[src/rtl/axi_pkg.sv]
// Shared types and AXI4 encodings for the cache-line burst master.
package axi_pkg;

  localparam int         BEATS          = 8;
  localparam logic [7:0] AXI_LEN        = 8'd7;
  localparam logic [2:0] AXI_SIZE_64    = 3'b011;
  localparam logic [1:0] AXI_BURST_INCR = 2'b01;
  localparam logic [1:0] AXI_RESP_OKAY  = 2'b00;

  typedef enum logic [2:0] {
    ST_IDLE,
    ST_AR,
    ST_R,
    ST_AW,
    ST_W,
    ST_B
  } state_t;

endpackage

[src/rtl/axi_beat_counter.sv]
// 3-bit beat index shared by the read and write data phases.
module axi_beat_counter
  import axi_pkg::*;
(
  input  logic       clk,
  input  logic       arstn,
  input  logic       clr,
  input  logic       inc,
  output logic [2:0] count,
  output logic       last
);

  logic [2:0] count_reg;

  // Wraps 7->0 naturally; the FSM only lets that happen on the final beat.
  always_ff @(posedge clk or negedge arstn) begin
    if (!arstn) begin
      count_reg <= '0;
    end else if (clr) begin
      count_reg <= '0;
    end else if (inc) begin
      count_reg <= count_reg + 3'd1;
    end
  end

  assign count = count_reg;
  assign last  = (count_reg == 3'(BEATS - 1));

endmodule

[src/rtl/axi_block_master.sv]
// Cache-line <-> 8-beat AXI4 INCR burst master, one transaction in flight.
// Optional AXI_RESP_CHECK_EN adds a sticky o_resp_err for non-OKAY responses.
module axi_block_master
  import axi_pkg::*;
#(
  parameter int DATA_W  = 64,
  parameter int ADDR_W  = 64,
  parameter int BLOCK_W = 512
) (
  input  logic               clk,
  input  logic               arstn,
  input  logic               i_start_read,
  input  logic               i_start_write,
  input  logic [ADDR_W-1:0]  i_addr,
  input  logic [BLOCK_W-1:0] i_data_write,
  output logic [BLOCK_W-1:0] o_data_read,
  output logic               o_read_last,
  output logic               o_b_resp,
  output logic               o_busy,
  output logic [ADDR_W-1:0]  o_araddr,
  output logic [7:0]         o_arlen,
  output logic [2:0]         o_arsize,
  output logic [1:0]         o_arburst,
  output logic               o_arvalid,
  input  logic               i_arready,
  input  logic [DATA_W-1:0]  i_rdata,
  input  logic [1:0]         i_rresp,
  input  logic               i_rlast,
  input  logic               i_rvalid,
  output logic               o_rready,
  output logic [ADDR_W-1:0]  o_awaddr,
  output logic [7:0]         o_awlen,
  output logic [2:0]         o_awsize,
  output logic [1:0]         o_awburst,
  output logic               o_awvalid,
  input  logic               i_awready,
  output logic [DATA_W-1:0]  o_wdata,
  output logic [7:0]         o_wstrb,
  output logic               o_wlast,
  output logic               o_wvalid,
  input  logic               i_wready,
  input  logic [1:0]         i_bresp,
  input  logic               i_bvalid,
  output logic               o_bready
`ifdef AXI_RESP_CHECK_EN
  ,
  output logic               o_resp_err
`endif
);

  state_t            state_reg, state_next;
  logic [ADDR_W-1:0] addr_reg;
  logic              read_last_reg;
  logic              b_resp_reg;
  logic              load_wr, load_rd;
  logic              cnt_clr, cnt_inc;
  logic [2:0]        cnt;
  logic              cnt_last;
  logic              rd_take, b_take;
  logic [DATA_W-1:0] wbeat_vec [BEATS];

  axi_beat_counter u_beat_counter (
    .clk   (clk),
    .arstn (arstn),
    .clr   (cnt_clr),
    .inc   (cnt_inc),
    .count (cnt),
    .last  (cnt_last)
  );

  always_ff @(posedge clk or negedge arstn) begin
    if (!arstn) begin
      state_reg <= ST_IDLE;
    end else begin
      state_reg <= state_next;
    end
  end

  always_comb begin
    state_next = state_reg;
    load_wr    = 1'b0;
    load_rd    = 1'b0;
    cnt_clr    = 1'b0;
    cnt_inc    = 1'b0;
    o_arvalid  = 1'b0;
    o_rready   = 1'b0;
    o_awvalid  = 1'b0;
    o_wvalid   = 1'b0;
    o_bready   = 1'b0;
    case (state_reg)
      // Write-back wins a tie; the dropped read is re-issued by the control unit.
      ST_IDLE: begin
        if (i_start_write) begin
          load_wr    = 1'b1;
          state_next = ST_AW;
        end else if (i_start_read) begin
          load_rd    = 1'b1;
          state_next = ST_AR;
        end
      end
      ST_AR: begin
        o_arvalid = 1'b1;
        if (i_arready) begin
          cnt_clr    = 1'b1;
          state_next = ST_R;
        end
      end
      ST_R: begin
        o_rready = 1'b1;
        if (i_rvalid) begin
          cnt_inc = 1'b1;
          if (cnt_last) state_next = ST_IDLE;
        end
      end
      ST_AW: begin
        o_awvalid = 1'b1;
        if (i_awready) begin
          cnt_clr    = 1'b1;
          state_next = ST_W;
        end
      end
      ST_W: begin
        o_wvalid = 1'b1;
        if (i_wready) begin
          cnt_inc = 1'b1;
          if (cnt_last) state_next = ST_B;
        end
      end
      ST_B: begin
        o_bready = 1'b1;
        if (i_bvalid) state_next = ST_IDLE;
      end
      default: state_next = ST_IDLE;
    endcase
  end

  assign rd_take = o_rready && i_rvalid;
  assign b_take  = o_bready && i_bvalid;

  always_ff @(posedge clk or negedge arstn) begin
    if (!arstn) begin
      addr_reg      <= '0;
      read_last_reg <= 1'b0;
      b_resp_reg    <= 1'b0;
    end else begin
      if (load_wr || load_rd) addr_reg <= {i_addr[ADDR_W-1:6], 6'b0};
      // Completion is decided by the beat count; i_rlast is not trusted.
      read_last_reg <= rd_take && cnt_last;
      b_resp_reg    <= b_take;
    end
  end

  for (genvar gi = 0; gi < BEATS; gi++) begin : g_beat
    logic [DATA_W-1:0] wbeat_reg;
    logic [DATA_W-1:0] rbeat_reg;

    always_ff @(posedge clk or negedge arstn) begin
      if (!arstn) begin
        wbeat_reg <= '0;
        rbeat_reg <= '0;
      end else begin
        if (load_wr) wbeat_reg <= i_data_write[gi*DATA_W +: DATA_W];
        if (rd_take && (cnt == 3'(gi))) rbeat_reg <= i_rdata;
      end
    end

    assign wbeat_vec[gi]                     = wbeat_reg;
    assign o_data_read[gi*DATA_W +: DATA_W]  = rbeat_reg;
  end

  assign o_wdata     = wbeat_vec[cnt];
  assign o_wlast     = (state_reg == ST_W) && cnt_last;
  assign o_wstrb     = 8'hFF;
  assign o_busy      = (state_reg != ST_IDLE);
  assign o_read_last = read_last_reg;
  assign o_b_resp    = b_resp_reg;

  assign o_araddr  = addr_reg;
  assign o_awaddr  = addr_reg;
  assign o_arlen   = AXI_LEN;
  assign o_awlen   = AXI_LEN;
  assign o_arsize  = AXI_SIZE_64;
  assign o_awsize  = AXI_SIZE_64;
  assign o_arburst = AXI_BURST_INCR;
  assign o_awburst = AXI_BURST_INCR;

`ifdef AXI_RESP_CHECK_EN
  logic resp_err_reg;

  // Sticky until reset; the transfer itself still completes normally.
  always_ff @(posedge clk or negedge arstn) begin
    if (!arstn) begin
      resp_err_reg <= 1'b0;
    end else if ((rd_take && (i_rresp != AXI_RESP_OKAY)) ||
                 (b_take && (i_bresp != AXI_RESP_OKAY))) begin
      resp_err_reg <= 1'b1;
    end
  end

  assign o_resp_err = resp_err_reg;

  logic unused_inputs;
  assign unused_inputs = ^{i_rlast, i_addr[5:0]};
`else
  logic unused_inputs;
  assign unused_inputs = ^{i_rlast, i_rresp, i_bresp, i_addr[5:0]};
`endif

endmodule

[config.mk]
export PLATFORM = ihp-sg13g2
export DESIGN_NAME = axi_block_master
export DESIGN_NICKNAME = d
export VERILOG_FILES = /design/src/rtl/axi_pkg.sv /design/src/rtl/axi_beat_counter.sv /design/src/rtl/axi_block_master.sv
export SDC_FILE = /design/constraint.sdc
export NUM_CORES = 1
export LEC_CHECK = 0
export BUFFER_PORTS_ARGS = -buffer_cell sg13g2_buf_1
export CAP_MARGIN = 20
export CORE_AREA = 22 22 452 455
export CTS_BUF_LIST = sg13g2_buf_4 sg13g2_buf_8
export DETAILED_ROUTE_END_ITERATION = 16
export DIE_AREA = 0 0 474 477
export PLACE_DENSITY = 0.75
export SYNTH_ARGS = -nofsm -noshare
export SYNTH_HDL_FRONTEND = slang
export SYNTH_SLANG_ARGS = --single-unit
[constraint.sdc]
create_clock -name clk -period 1.29 [get_ports clk]
set_clock_uncertainty 0.05 [all_clocks]
set_input_delay 0.258 -clock clk [delete_from_list [all_inputs] [get_ports clk]]
set_output_delay 0.258 -clock clk [all_outputs]
set_load 0.01 [all_outputs]
==> out/metrics.csv, run 1 <==
metric,value,unit
hold_class,in2reg,
fin_area,116000,um^2
dpl.hpwl,187000,um
slowest_stage,mux4_1,
crit_path_start,u_beat_counter.count[0],
ys.flop_type,dfrbpq_1,
drc,0,
r2r-start,state_reg[2],
grt-ovfl-total,0,
cts.clk_slew.worst_paths,0.03,ns
ys_ff_latch,1090,
crit_top_cell,buf_16,
gp_congestion,0.666,
yosysSeqAreaShare,62.8,%
ios,1401,
syn_area,85000,um^2
grtUsageTotal,14.3,%
wl_metal3,119000,um
startpoint_type,flop,
taps,0,
drv_fanout,1,
worst_pin_slew,0.360,ns
rsz0062_at_grt,yes,
whs_path_depth,2,
crit_end,o_wdata[5],
syn_inst,2768,
port_buffers,1343,
clock_tree.buffer_depth,4,
power_density,1230,nW/um^2
synth_warnings,1,
fmax,0.537,GHz
critPathRequiredTime,0.98,ns
final_nets,5900,
dr.pass1.iters,5,
crit_chain,buf_16 -> buf_8 -> buf_16 -> buf_16 -> mux4_1 -> mux2_1 -> buf_8,
fin_crit_sh,144,%
vias,35247,
arrival,1.55,ns
final_common_cell,buf_1,
worst-path-max-fanout,7,
p_leak,5620,nW
maxSlewHeadroom,85.7,%
wl_metal2,132000,um
status,"complete, but fails checks",
routed_via_density,6.70,
final_util,62.8,%
grt_pass1_vias,36230,
finalMaxSlewViolations,0,
post_drt_wl_per_cell,50.9,um
drtAntennaViolNets,0,
avgSynthCellArea,30.7,um^2
ctsHtreeMaxLevel,5,
grt_max_degree,17,
placed_cell_area,98300,um^2
cp-end-kind,output pin,
slowest_delay,0.24,ns
drtIter0Drc,2755,
irDropWorstVdd,16200,uV
rr_endpoint,g_beat[4].wbeat_reg[62],
cts_tree,done,
antenna_found_initial,3,
cp_num_cells,7,
cts.sinks,1090,
drive_gt1_share,14.2,%
drt-total-wl,268000,um
core-area,185000,um^2
reg2reg_slack,-0.18,ns
fp.dieArea,226000,um^2
clk_latency,0.46,ns
critPathTopFamily,buffers and inverters,
hold_viol,0,
core.rowCount,114,
dieWidth,474,um
cts_made_buffers,187,
wl_metal4,16500,um
cap_violations,0,
ctsRootBufferMaster,buf_8,
grt_pass1_wl,353000,um
synth_cell_types,33,
final_cell_mix,"buf_1 (1500), mux2_1 (1127), dfrbpq_1 (1086), dlygate4sd3_1 (587), buf_8 (413)",
finalSetupViolCount,1018,
violations,"fanout limit, setup timing",
post-route-min-period,1.86,ns
r2r_cells,9,
die_h,477,um
start_util,45.9,%
syn2layout_area_growth,36.9,%
layout_setup_ws,-0.571,ns
critical_path_class,reg2out,
critPathBufInv,5,
p_total,143,mW
==> cell families (layout without fill, tap and decap cells) <==
logic type	after synthesis	in the layout	synth area share, %
flops	1090	1090	62.8
buf+inv	344	2791	6.13
other cells	2	47	0.0171
compound gates	7	7	0.0897
simple gates	47	47	0.609
mux	1278	1278	30.3
==> how the worst min path moves through the flow <==
stage / start / endpoint / slack [ns]
floorplan: g_beat[1].wbeat_reg[0] / g_beat[1].wbeat_reg[0] / 0.25
global placement: g_beat[3].rbeat_reg[5] / g_beat[3].rbeat_reg[5] / 0.26
detailed placement: g_beat[2].rbeat_reg[18] / g_beat[2].rbeat_reg[18] / 0.26
CTS: i_rdata[60] / g_beat[2].rbeat_reg[60] / 0.0004
global route: i_rdata[58] / g_beat[3].rbeat_reg[58] / 0.003
finish: i_rdata[38] / g_beat[7].rbeat_reg[38] / 0.1
==> cell type report <==
type                    instances  area, um^2
fillers                      7553       68800
flip-flops and latches       1090       53400
repair buffers               2584       31400
multi-input cells            1332       26400
clock buffers                 199        4690
tie cells                      46         334
inverters                       5        27.2
clock inverters                 3        25.4
diodes                          1        5.44
==> Yosys cell counts, drive strengths merged, types with 3 or more instances <==
library cell / count / area [um^2]
nand2: 4 / 32.7
and3: 3 / 38.1
mux4: 129 / 4920
or4: 4 / 58.1
inv: 5 / 27.2
and2: 4 / 36.3
nor3: 9 / 111
nor2: 6 / 47.2
mux2: 1149 / 20800
a21oi: 4 / 36.3
dfrbpq: 1090 / 53400
nor2b: 7 / 74.4
buf: 339 / 5180
==> metrics by stage <==
stage	setup slack, ns	hold slack [ns]	instances	TNS [ns]
after floorplan	-0.00548	0.249	2812	-0.338
after global placement	-0.317	0.256	4392	-99.33
after detailed placement	-0.618	0.257	4402	-137.58
after CTS	-0.646	0.000434	5218	-129.06
after global routing	-0.736	0.00287	5260	-203.66
final	-0.571	0.0967	5260	-99.28
==> power by group <==
| part | internal (mW) | switching (mW) |
|---|---|---|
| clock network | 11.4 | 9.10 |
| logic | 28.5 | 19.5 |
| registers | 67.4 | 7.38 |
==> repair_timing <==
item                                    in CTS  in global routing
hold buffers                               583                  4
pin swaps                                    7                  8
hold endpoints to repair                   633                  5
resized for setup                          254                147
endpoints found under the setup margin     850               1139
setup buffers                               32                 45
==> worst reg2reg max path, stage delays in order (launching register included) <==
cell	delay (ns)
dfrbpq_2	0.20
buf_1	0.08
nor3_2	0.11
buf_1	0.09
and2_2	0.13
buf_16	0.10
buf_8	0.10
buf_8	0.08
buf_2	0.16
mux2_1	0.24
==> metal layers <==
layer / share of wire (%) / global-route usage, %
Metal5: 0.21 / 0.0616
Metal4: 6.2 / 1.31
Metal3: 44 / 23.1
Metal2: 49 / 33.8
No activity file was read; power rests on OpenSTA's default activity.
==> run 2: changes to the inputs <==
SETUP_SLACK_MARGIN = 0.15   (was default)
==> run 2 against run 1 <==
Effect of this change:
- the run still ends with fanout limit, setup timing unresolved
- first-iteration DRC count increased by 17%
- largest cell class unchanged
- wire length increased by 5.3%
- critical path depth unchanged
- critical endpoint is now o_wdata[6]
- clock power about the same
- maximum frequency decreased by 0.38%
- total power increased by 2.7%
- via count increased by 3.9%
- design area increased by 3.9%
- global-route usage increased by 0.41 points
- worst setup slack got worse by 0.0071 ns
==> out/metrics.csv, run 2 (same netlist as run 1, synthesis figures left out) <==
metric,value,unit,change
dr.pass1.iters,5,,unchanged
hp-start,i_rdata[54],,
taps,0,,unchanged
clk_latency,0.47,ns,about the same
num-fill-cells,7172,,-5.0%
top_usage_layer,Metal2,,
ios,1401,,unchanged
r2r_cells,16,,+7
cts.clk_slew.worst_paths,0.04,ns,about the same
register_area,53400,um^2,about the same
fmax,0.535,GHz,-0.38%
worst-path-max-fanout,8,,+1
status,"complete, but fails checks",,
hold_viol,0,,unchanged
critPathRequiredTime,0.98,ns,about the same
fp.dieArea,226000,um^2,unchanged
clock_tree.buffer_depth,4,,unchanged
cts_made_buffers,186,,-0.53%
final.setup.tns,-271.11,ns,-171.84 ns
core-area,185000,um^2,unchanged
post-route-min-period,1.87,ns,+0.00712 ns
multi_input_area,26400,um^2,about the same
startpoint_type,flop,,
antenna_found_initial,1,,-2
drive_gt1_share,15.1,%,+0.91 points
cp-end-kind,output pin,,
final_nets,6003,,+1.7%
drtIter0Drc,3217,,+17%
vias,36623,,+3.9%
grtUsageTotal,14.7,%,+0.41 points
drc,0,,unchanged
r2r-start,u_beat_counter.count[1],,
whs_path_depth,2,,unchanged
grt_pass1_vias,36344,,+0.31%
start_util,45.9,%,unchanged
syn2layout_area_growth,42.2,%,
dpl.hpwl,190000,um,+1.7%
cts_tree,done,,
arrival,1.56,ns,about the same
port_buffers,1343,,unchanged
worst_pin_slew,0.400,ns,+0.0400 ns
drtAntennaViolNets,0,,unchanged
p_leak,5470,nW,-2.6%
ctsHtreeMaxLevel,5,,unchanged
routed_via_density,6.83,,+2.0%
use_metal3,22.6,%,-0.51 points
gp_congestion,0.659,,-1.0%
holdWs,0.0853,ns,-0.0113 ns
grt_max_degree,17,,unchanged
min_to,g_beat[3].rbeat_reg[54],,
die_h,477,um,unchanged
grt_pass1_wl,363000,um,+2.7%
violations,"fanout limit, setup timing",,
cts.sinks,1090,,unchanged
post_drt_wl_per_cell,52.6,um,+3.3%
grt-ovfl-total,0,,unchanged
dieWidth,474,um,unchanged
core.rowCount,114,,unchanged
rr_endpoint,g_beat[5].rbeat_reg[1],,
cap_violations,0,,unchanged
num_antenna_cells,0,,-1
metal2_usage,35.9,%,+2.0 points
finalSetupViolCount,1158,,+14%
fin_crit_sh,145,%,+0.55 points
drt-total-wl,282000,um,+5.3%
final_cell_mix,"buf_1 (1541), mux2_1 (1124), dfrbpq_1 (1085), dlygate4sd3_1 (588), buf_8 (359)",,
ctsRootBufferMaster,buf_8,,
gr-usage-metal4,1.75,%,+0.44 points
final_common_cell,buf_1,,
power_density,1220,nW/um^2,-1.2%
layout_setup_ws,-0.578,ns,-0.00712 ns
drv_fanout,1,,unchanged
finalMaxSlewViolations,0,,unchanged
p_total,147,mW,+2.7%
irDropWorstVdd,25800,uV,+59%
critical_path_class,reg2out,,
maxSlewHeadroom,84.1,%,-1.6 points
rsz0062_at_grt,yes,,
reg2reg_slack,-0.57,ns,-0.39 ns
hold_class,in2reg,,
run 2: cell types whose count changed in the layout (fill, tap and decap cells not counted), moves of 2 or more:
cell,previous run,this run
buf_1,1500,1541
buf_2,145,147
buf_8,413,359
mux2_1,1127,1124
mux2_2,22,25
buf_4,56,40
buf_16,82,208
run 2: critical path, cell delays in order (launching register included):
cell	delay, ns
dfrbpq_2	0.20
buf_8	0.11
buf_16	0.08
buf_16	0.08
buf_8	0.07
mux4_1	0.26
mux2_1	0.18
buf_8	0.10
run 2: where the power goes:
| group | internal [mW] | total [mW] | switching, mW |
|---|---|---|---|
| Sequential | 67.4 | 74.9 | 7.50 |
| Combinational | 31.0 | 51.9 | 20.9 |
| Clock | 11.2 | 20.4 | 9.19 |
| Total | 110 | 147 | 37.6 |
run 2: final cells by class:
cell class	instances	area share (%)
sequential	1090	44.2
tie	46	0.276
inverter	5	0.0285
clock inverter	3	0.0180
timing repair buffer	2688	29.8
clock buffer	195	3.81
multi-input combinational	1332	21.9
run 2: routing by layer:
layer,vias to the layer above,wire length (um)
Metal1,16117,-
Metal2,18541,142000
Metal3,1933,118000
Metal4,32,21000
Metal5,-,249
run 2: worst max path at each step:
stage | startpoint | end | slack [ns] | cells after the start
2_1_floorplan | state_reg[1] | g_beat[0].rbeat_reg[13] | 0.13 | 8
3_3_place_gp | i_rvalid | g_beat[5].rbeat_reg[47] | -0.22 | 7
3_5_place_dp | arstn | g_beat[5].wbeat_reg[22] | -0.40 | 7
4_1_cts | u_beat_counter.count[0] | o_wdata[54] | -0.65 | 5
5_1_grt | u_beat_counter.count[0] | o_wdata[54] | -0.72 | 5
6_report | u_beat_counter.count[0] | o_wdata[6] | -0.58 | 7
run 2: what timing repair did:
item | CTS | global route
pin swaps | 8 | 14
resized for setup | 281 | 294
hold buffers | 586 | 2
setup buffers | 55 | 106
endpoints found under the hold margin | 662 | 5
setup endpoints to repair | 1712 | 1827
run 2: per-stage QoR:
step           cells  cell area (um^2)  setup WS, ns  utilization (%)
2_1_floorplan   2812             86100         0.126                -
4_1_cts         5251            116000        -0.651             62.6
3_5_place_dp    4412             98800        -0.395             53.4
6_report        5359            121000        -0.578             65.3
3_3_place_gp    4403             98700        -0.216             53.3
5_1_grt         5359            121000        -0.721             65.3
==> run 3: changes to the inputs <==
CORE_AREA = 22 22 457 460   (was 22 22 452 455)
DIE_AREA = 0 0 479 482   (was 0 0 474 477)
PLACE_DENSITY = 0.7   (was 0.75)
clock period = 2.1 ns   (was 1.29 ns; I/O delays follow)
==> run 3 against run 2 <==
Effect of this change:
- the run ends with fanout limit unresolved
- via count down 19%
- flip-flop and latch count unchanged
- critical path depth down 2
- clock power down 40%
- register-to-register slack better by 0.87 ns
- critical path type unchanged
==> out/metrics.csv, run 3 (same netlist as run 1, synthesis figures left out) <==
metric,value,unit,change
port_buffers,1343,,unchanged
drive_gt1_share,11.0,%,-4.1 points
start_util,45.0,%,-0.95 points
cts.clk_slew.worst_paths,0.03,ns,about the same
fin_area,105000,um^2,-13%
final_nets,5382,,-10%
arrival,1.54,ns,-0.02 ns
placed_cell_area,95000,um^2,-3.9%
grt_max_degree,17,,unchanged
violations,fanout limit,,
dr.pass1.iters,5,,unchanged
grtUsageTotal,12.1,%,-2.7 points
slowest_stage,mux4_1,,
cts_made_buffers,187,,+0.54%
hold_class,in2reg,,
finalSetupViolCount,0,,-100%
worst_pin_slew,0.425,ns,+0.0249 ns
drt-total-wl,227000,um,-20%
final_cell_mix,"buf_1 (1607), mux2_1 (1134), dfrbpq_1 (1088), buf_8 (303), dlygate4sd3_1 (168)",,
ctsHtreeMaxLevel,5,,unchanged
clk_latency,0.47,ns,about the same
crit_chain,buf_16 -> buf_1 -> mux4_1 -> mux2_2 -> buf_8,,
status,"complete, but fails checks",,
drv_fanout,1,,unchanged
fp.dieArea,231000,um^2,+2.1%
p_total,83.3,mW,-43%
netSwitchingPower,19.7,mW,-47%
antenna_found_initial,2,,+1
slowest_delay,0.30,ns,+0.04 ns
cp-end-kind,output pin,,
cap_violations,0,,unchanged
post_drt_wl_per_cell,47.8,um,-9.1%
maxSlewHeadroom,83.1,%,-0.99 points
gp_congestion,0.651,,-1.2%
num-fill-cells,9105,,+27%
seq_power_share,54.1,%,+3.2 points
power_density,794,nW/um^2,-35%
cts_tree,done,,
p_sw_share,23.7,%,-1.8 points
drc,0,,unchanged
grt_pass1_vias,32076,,-12%
irDropWorstVdd,10200,uV,-60%
core-area,189000,um^2,+2.1%
final_common_cell,buf_1,,
die_h,482,um,+1.0%
hold_viol,0,,unchanged
routed_via_density,6.28,,-8.1%
grt-ovfl-total,0,,unchanged
drtAntennaViolNets,0,,unchanged
pwr-share-comb,31.2,%,-4.0 points
drtIter0Drc,1511,,-53%
cts.sinks,1090,,unchanged
core.rowCount,115,,+0.88%
vias,29754,,-19%
taps,0,,unchanged
post-route-min-period,2.01,ns,
num_antenna_cells,0,,unchanged
ctsRootBufferMaster,buf_8,,
startpoint_type,flop,,
fin_crit_sh,95.8,%,
grt_pass1_wl,303000,um,-16%
pwr-share-clk,14.7,%,+0.9 points
clock_tree.buffer_depth,4,,unchanged
dpl.hpwl,187000,um,-1.8%
ios,1401,,unchanged
syn2layout_area_growth,23.4,%,
rsz0062_at_grt,yes,,
critical_path_class,reg2out,,
finalMaxSlewViolations,0,,unchanged
p_int,63.6,mW,-42%
reg2reg_slack,0.30,ns,+0.87 ns
critPathRequiredTime,1.63,ns,+0.65 ns
worst-path-max-fanout,6,,-2
fmax,0.497,GHz,
p_leak,6190,nW,+13%
holdWs,0.0873,ns,+0.00198 ns
dieWidth,479,um,+1.1%
[run 3: changes by cell type in the layout (fill, tap and decap cells not counted), sizes merged]
| cell | change |
|---|---|
| buf | -200 |
| inv | +1 |
| dlygate4sd3 | -420 |
[run 3: path summary, 6_finish.rpt]
path	depth (start not counted)	from	end
hold / removal	2	i_data_write[433]	g_beat[6].wbeat_reg[49]
max in group asynchronous	5	arstn	g_beat[6].wbeat_reg[63]
hold reg to reg	1	g_beat[0].wbeat_reg[4]	g_beat[0].wbeat_reg[4]
setup / recovery	5	u_beat_counter.count[0]	o_wdata[32]
setup reg to reg	6	state_reg[1]	g_beat[3].rbeat_reg[20]
min in group asynchronous	2	arstn	g_beat[4].rbeat_reg[31]
[run 3: worst max-delay path, delay by kind of cell (launching register included)]
kind | cells | cell delay [ns]
buffers and inverters | 3 | 0.34
muxes | 2 | 0.54
DFF | 1 | 0.20
[run 3: final cells by class]
cell class	count	area, um^2	area share, %
clock buffer	197	4650	4.43
clock inverter	4	41.7	0.0398
inverter	5	27.2	0.0260
multi-input combinational	1332	26400	25.2
sequential	1090	53400	50.9
tie	46	334	0.318
timing repair buffer	2066	20000	19.1
[run 3: through the flow]
stage	util [%]	std cells	TNS (ns)	worst slack (ns)
2_1_floorplan	-	2812	0	0.643
3_3_place_gp	50.2	4328	0	0.214
3_5_place_dp	50.2	4335	0	0.127
4_1_cts	53.7	4572	-0.659	-0.0518
5_1_grt	55.5	4740	-1.62	-0.0812
6_report	55.5	4740	0	0.0879
[run 3: repair_timing]
item	4_1_cts	5_1_grt
hold buffers	19	149
resized for setup	213	85
hold endpoints to repair	19	149
setup endpoints to repair	67	78
setup buffers	17	19
[run 3: power by group through the flow]
stage,clock network [mW],registers [mW],logic [mW]
after floorplan,0,44.9,14.4
after global placement,0,45.1,22.9
after detailed placement,0,45.3,23.0
after CTS,12.3,45.1,24.9
after global routing,13.0,45.8,27.4
final,12.3,45.1,26.0
[run 3: per-layer routing]
metal	wire length [um]	track usage (%)
Metal2	113000	27.2
Metal3	110000	21.4
Metal4	3530	0.183
Metal5	204	0.0365
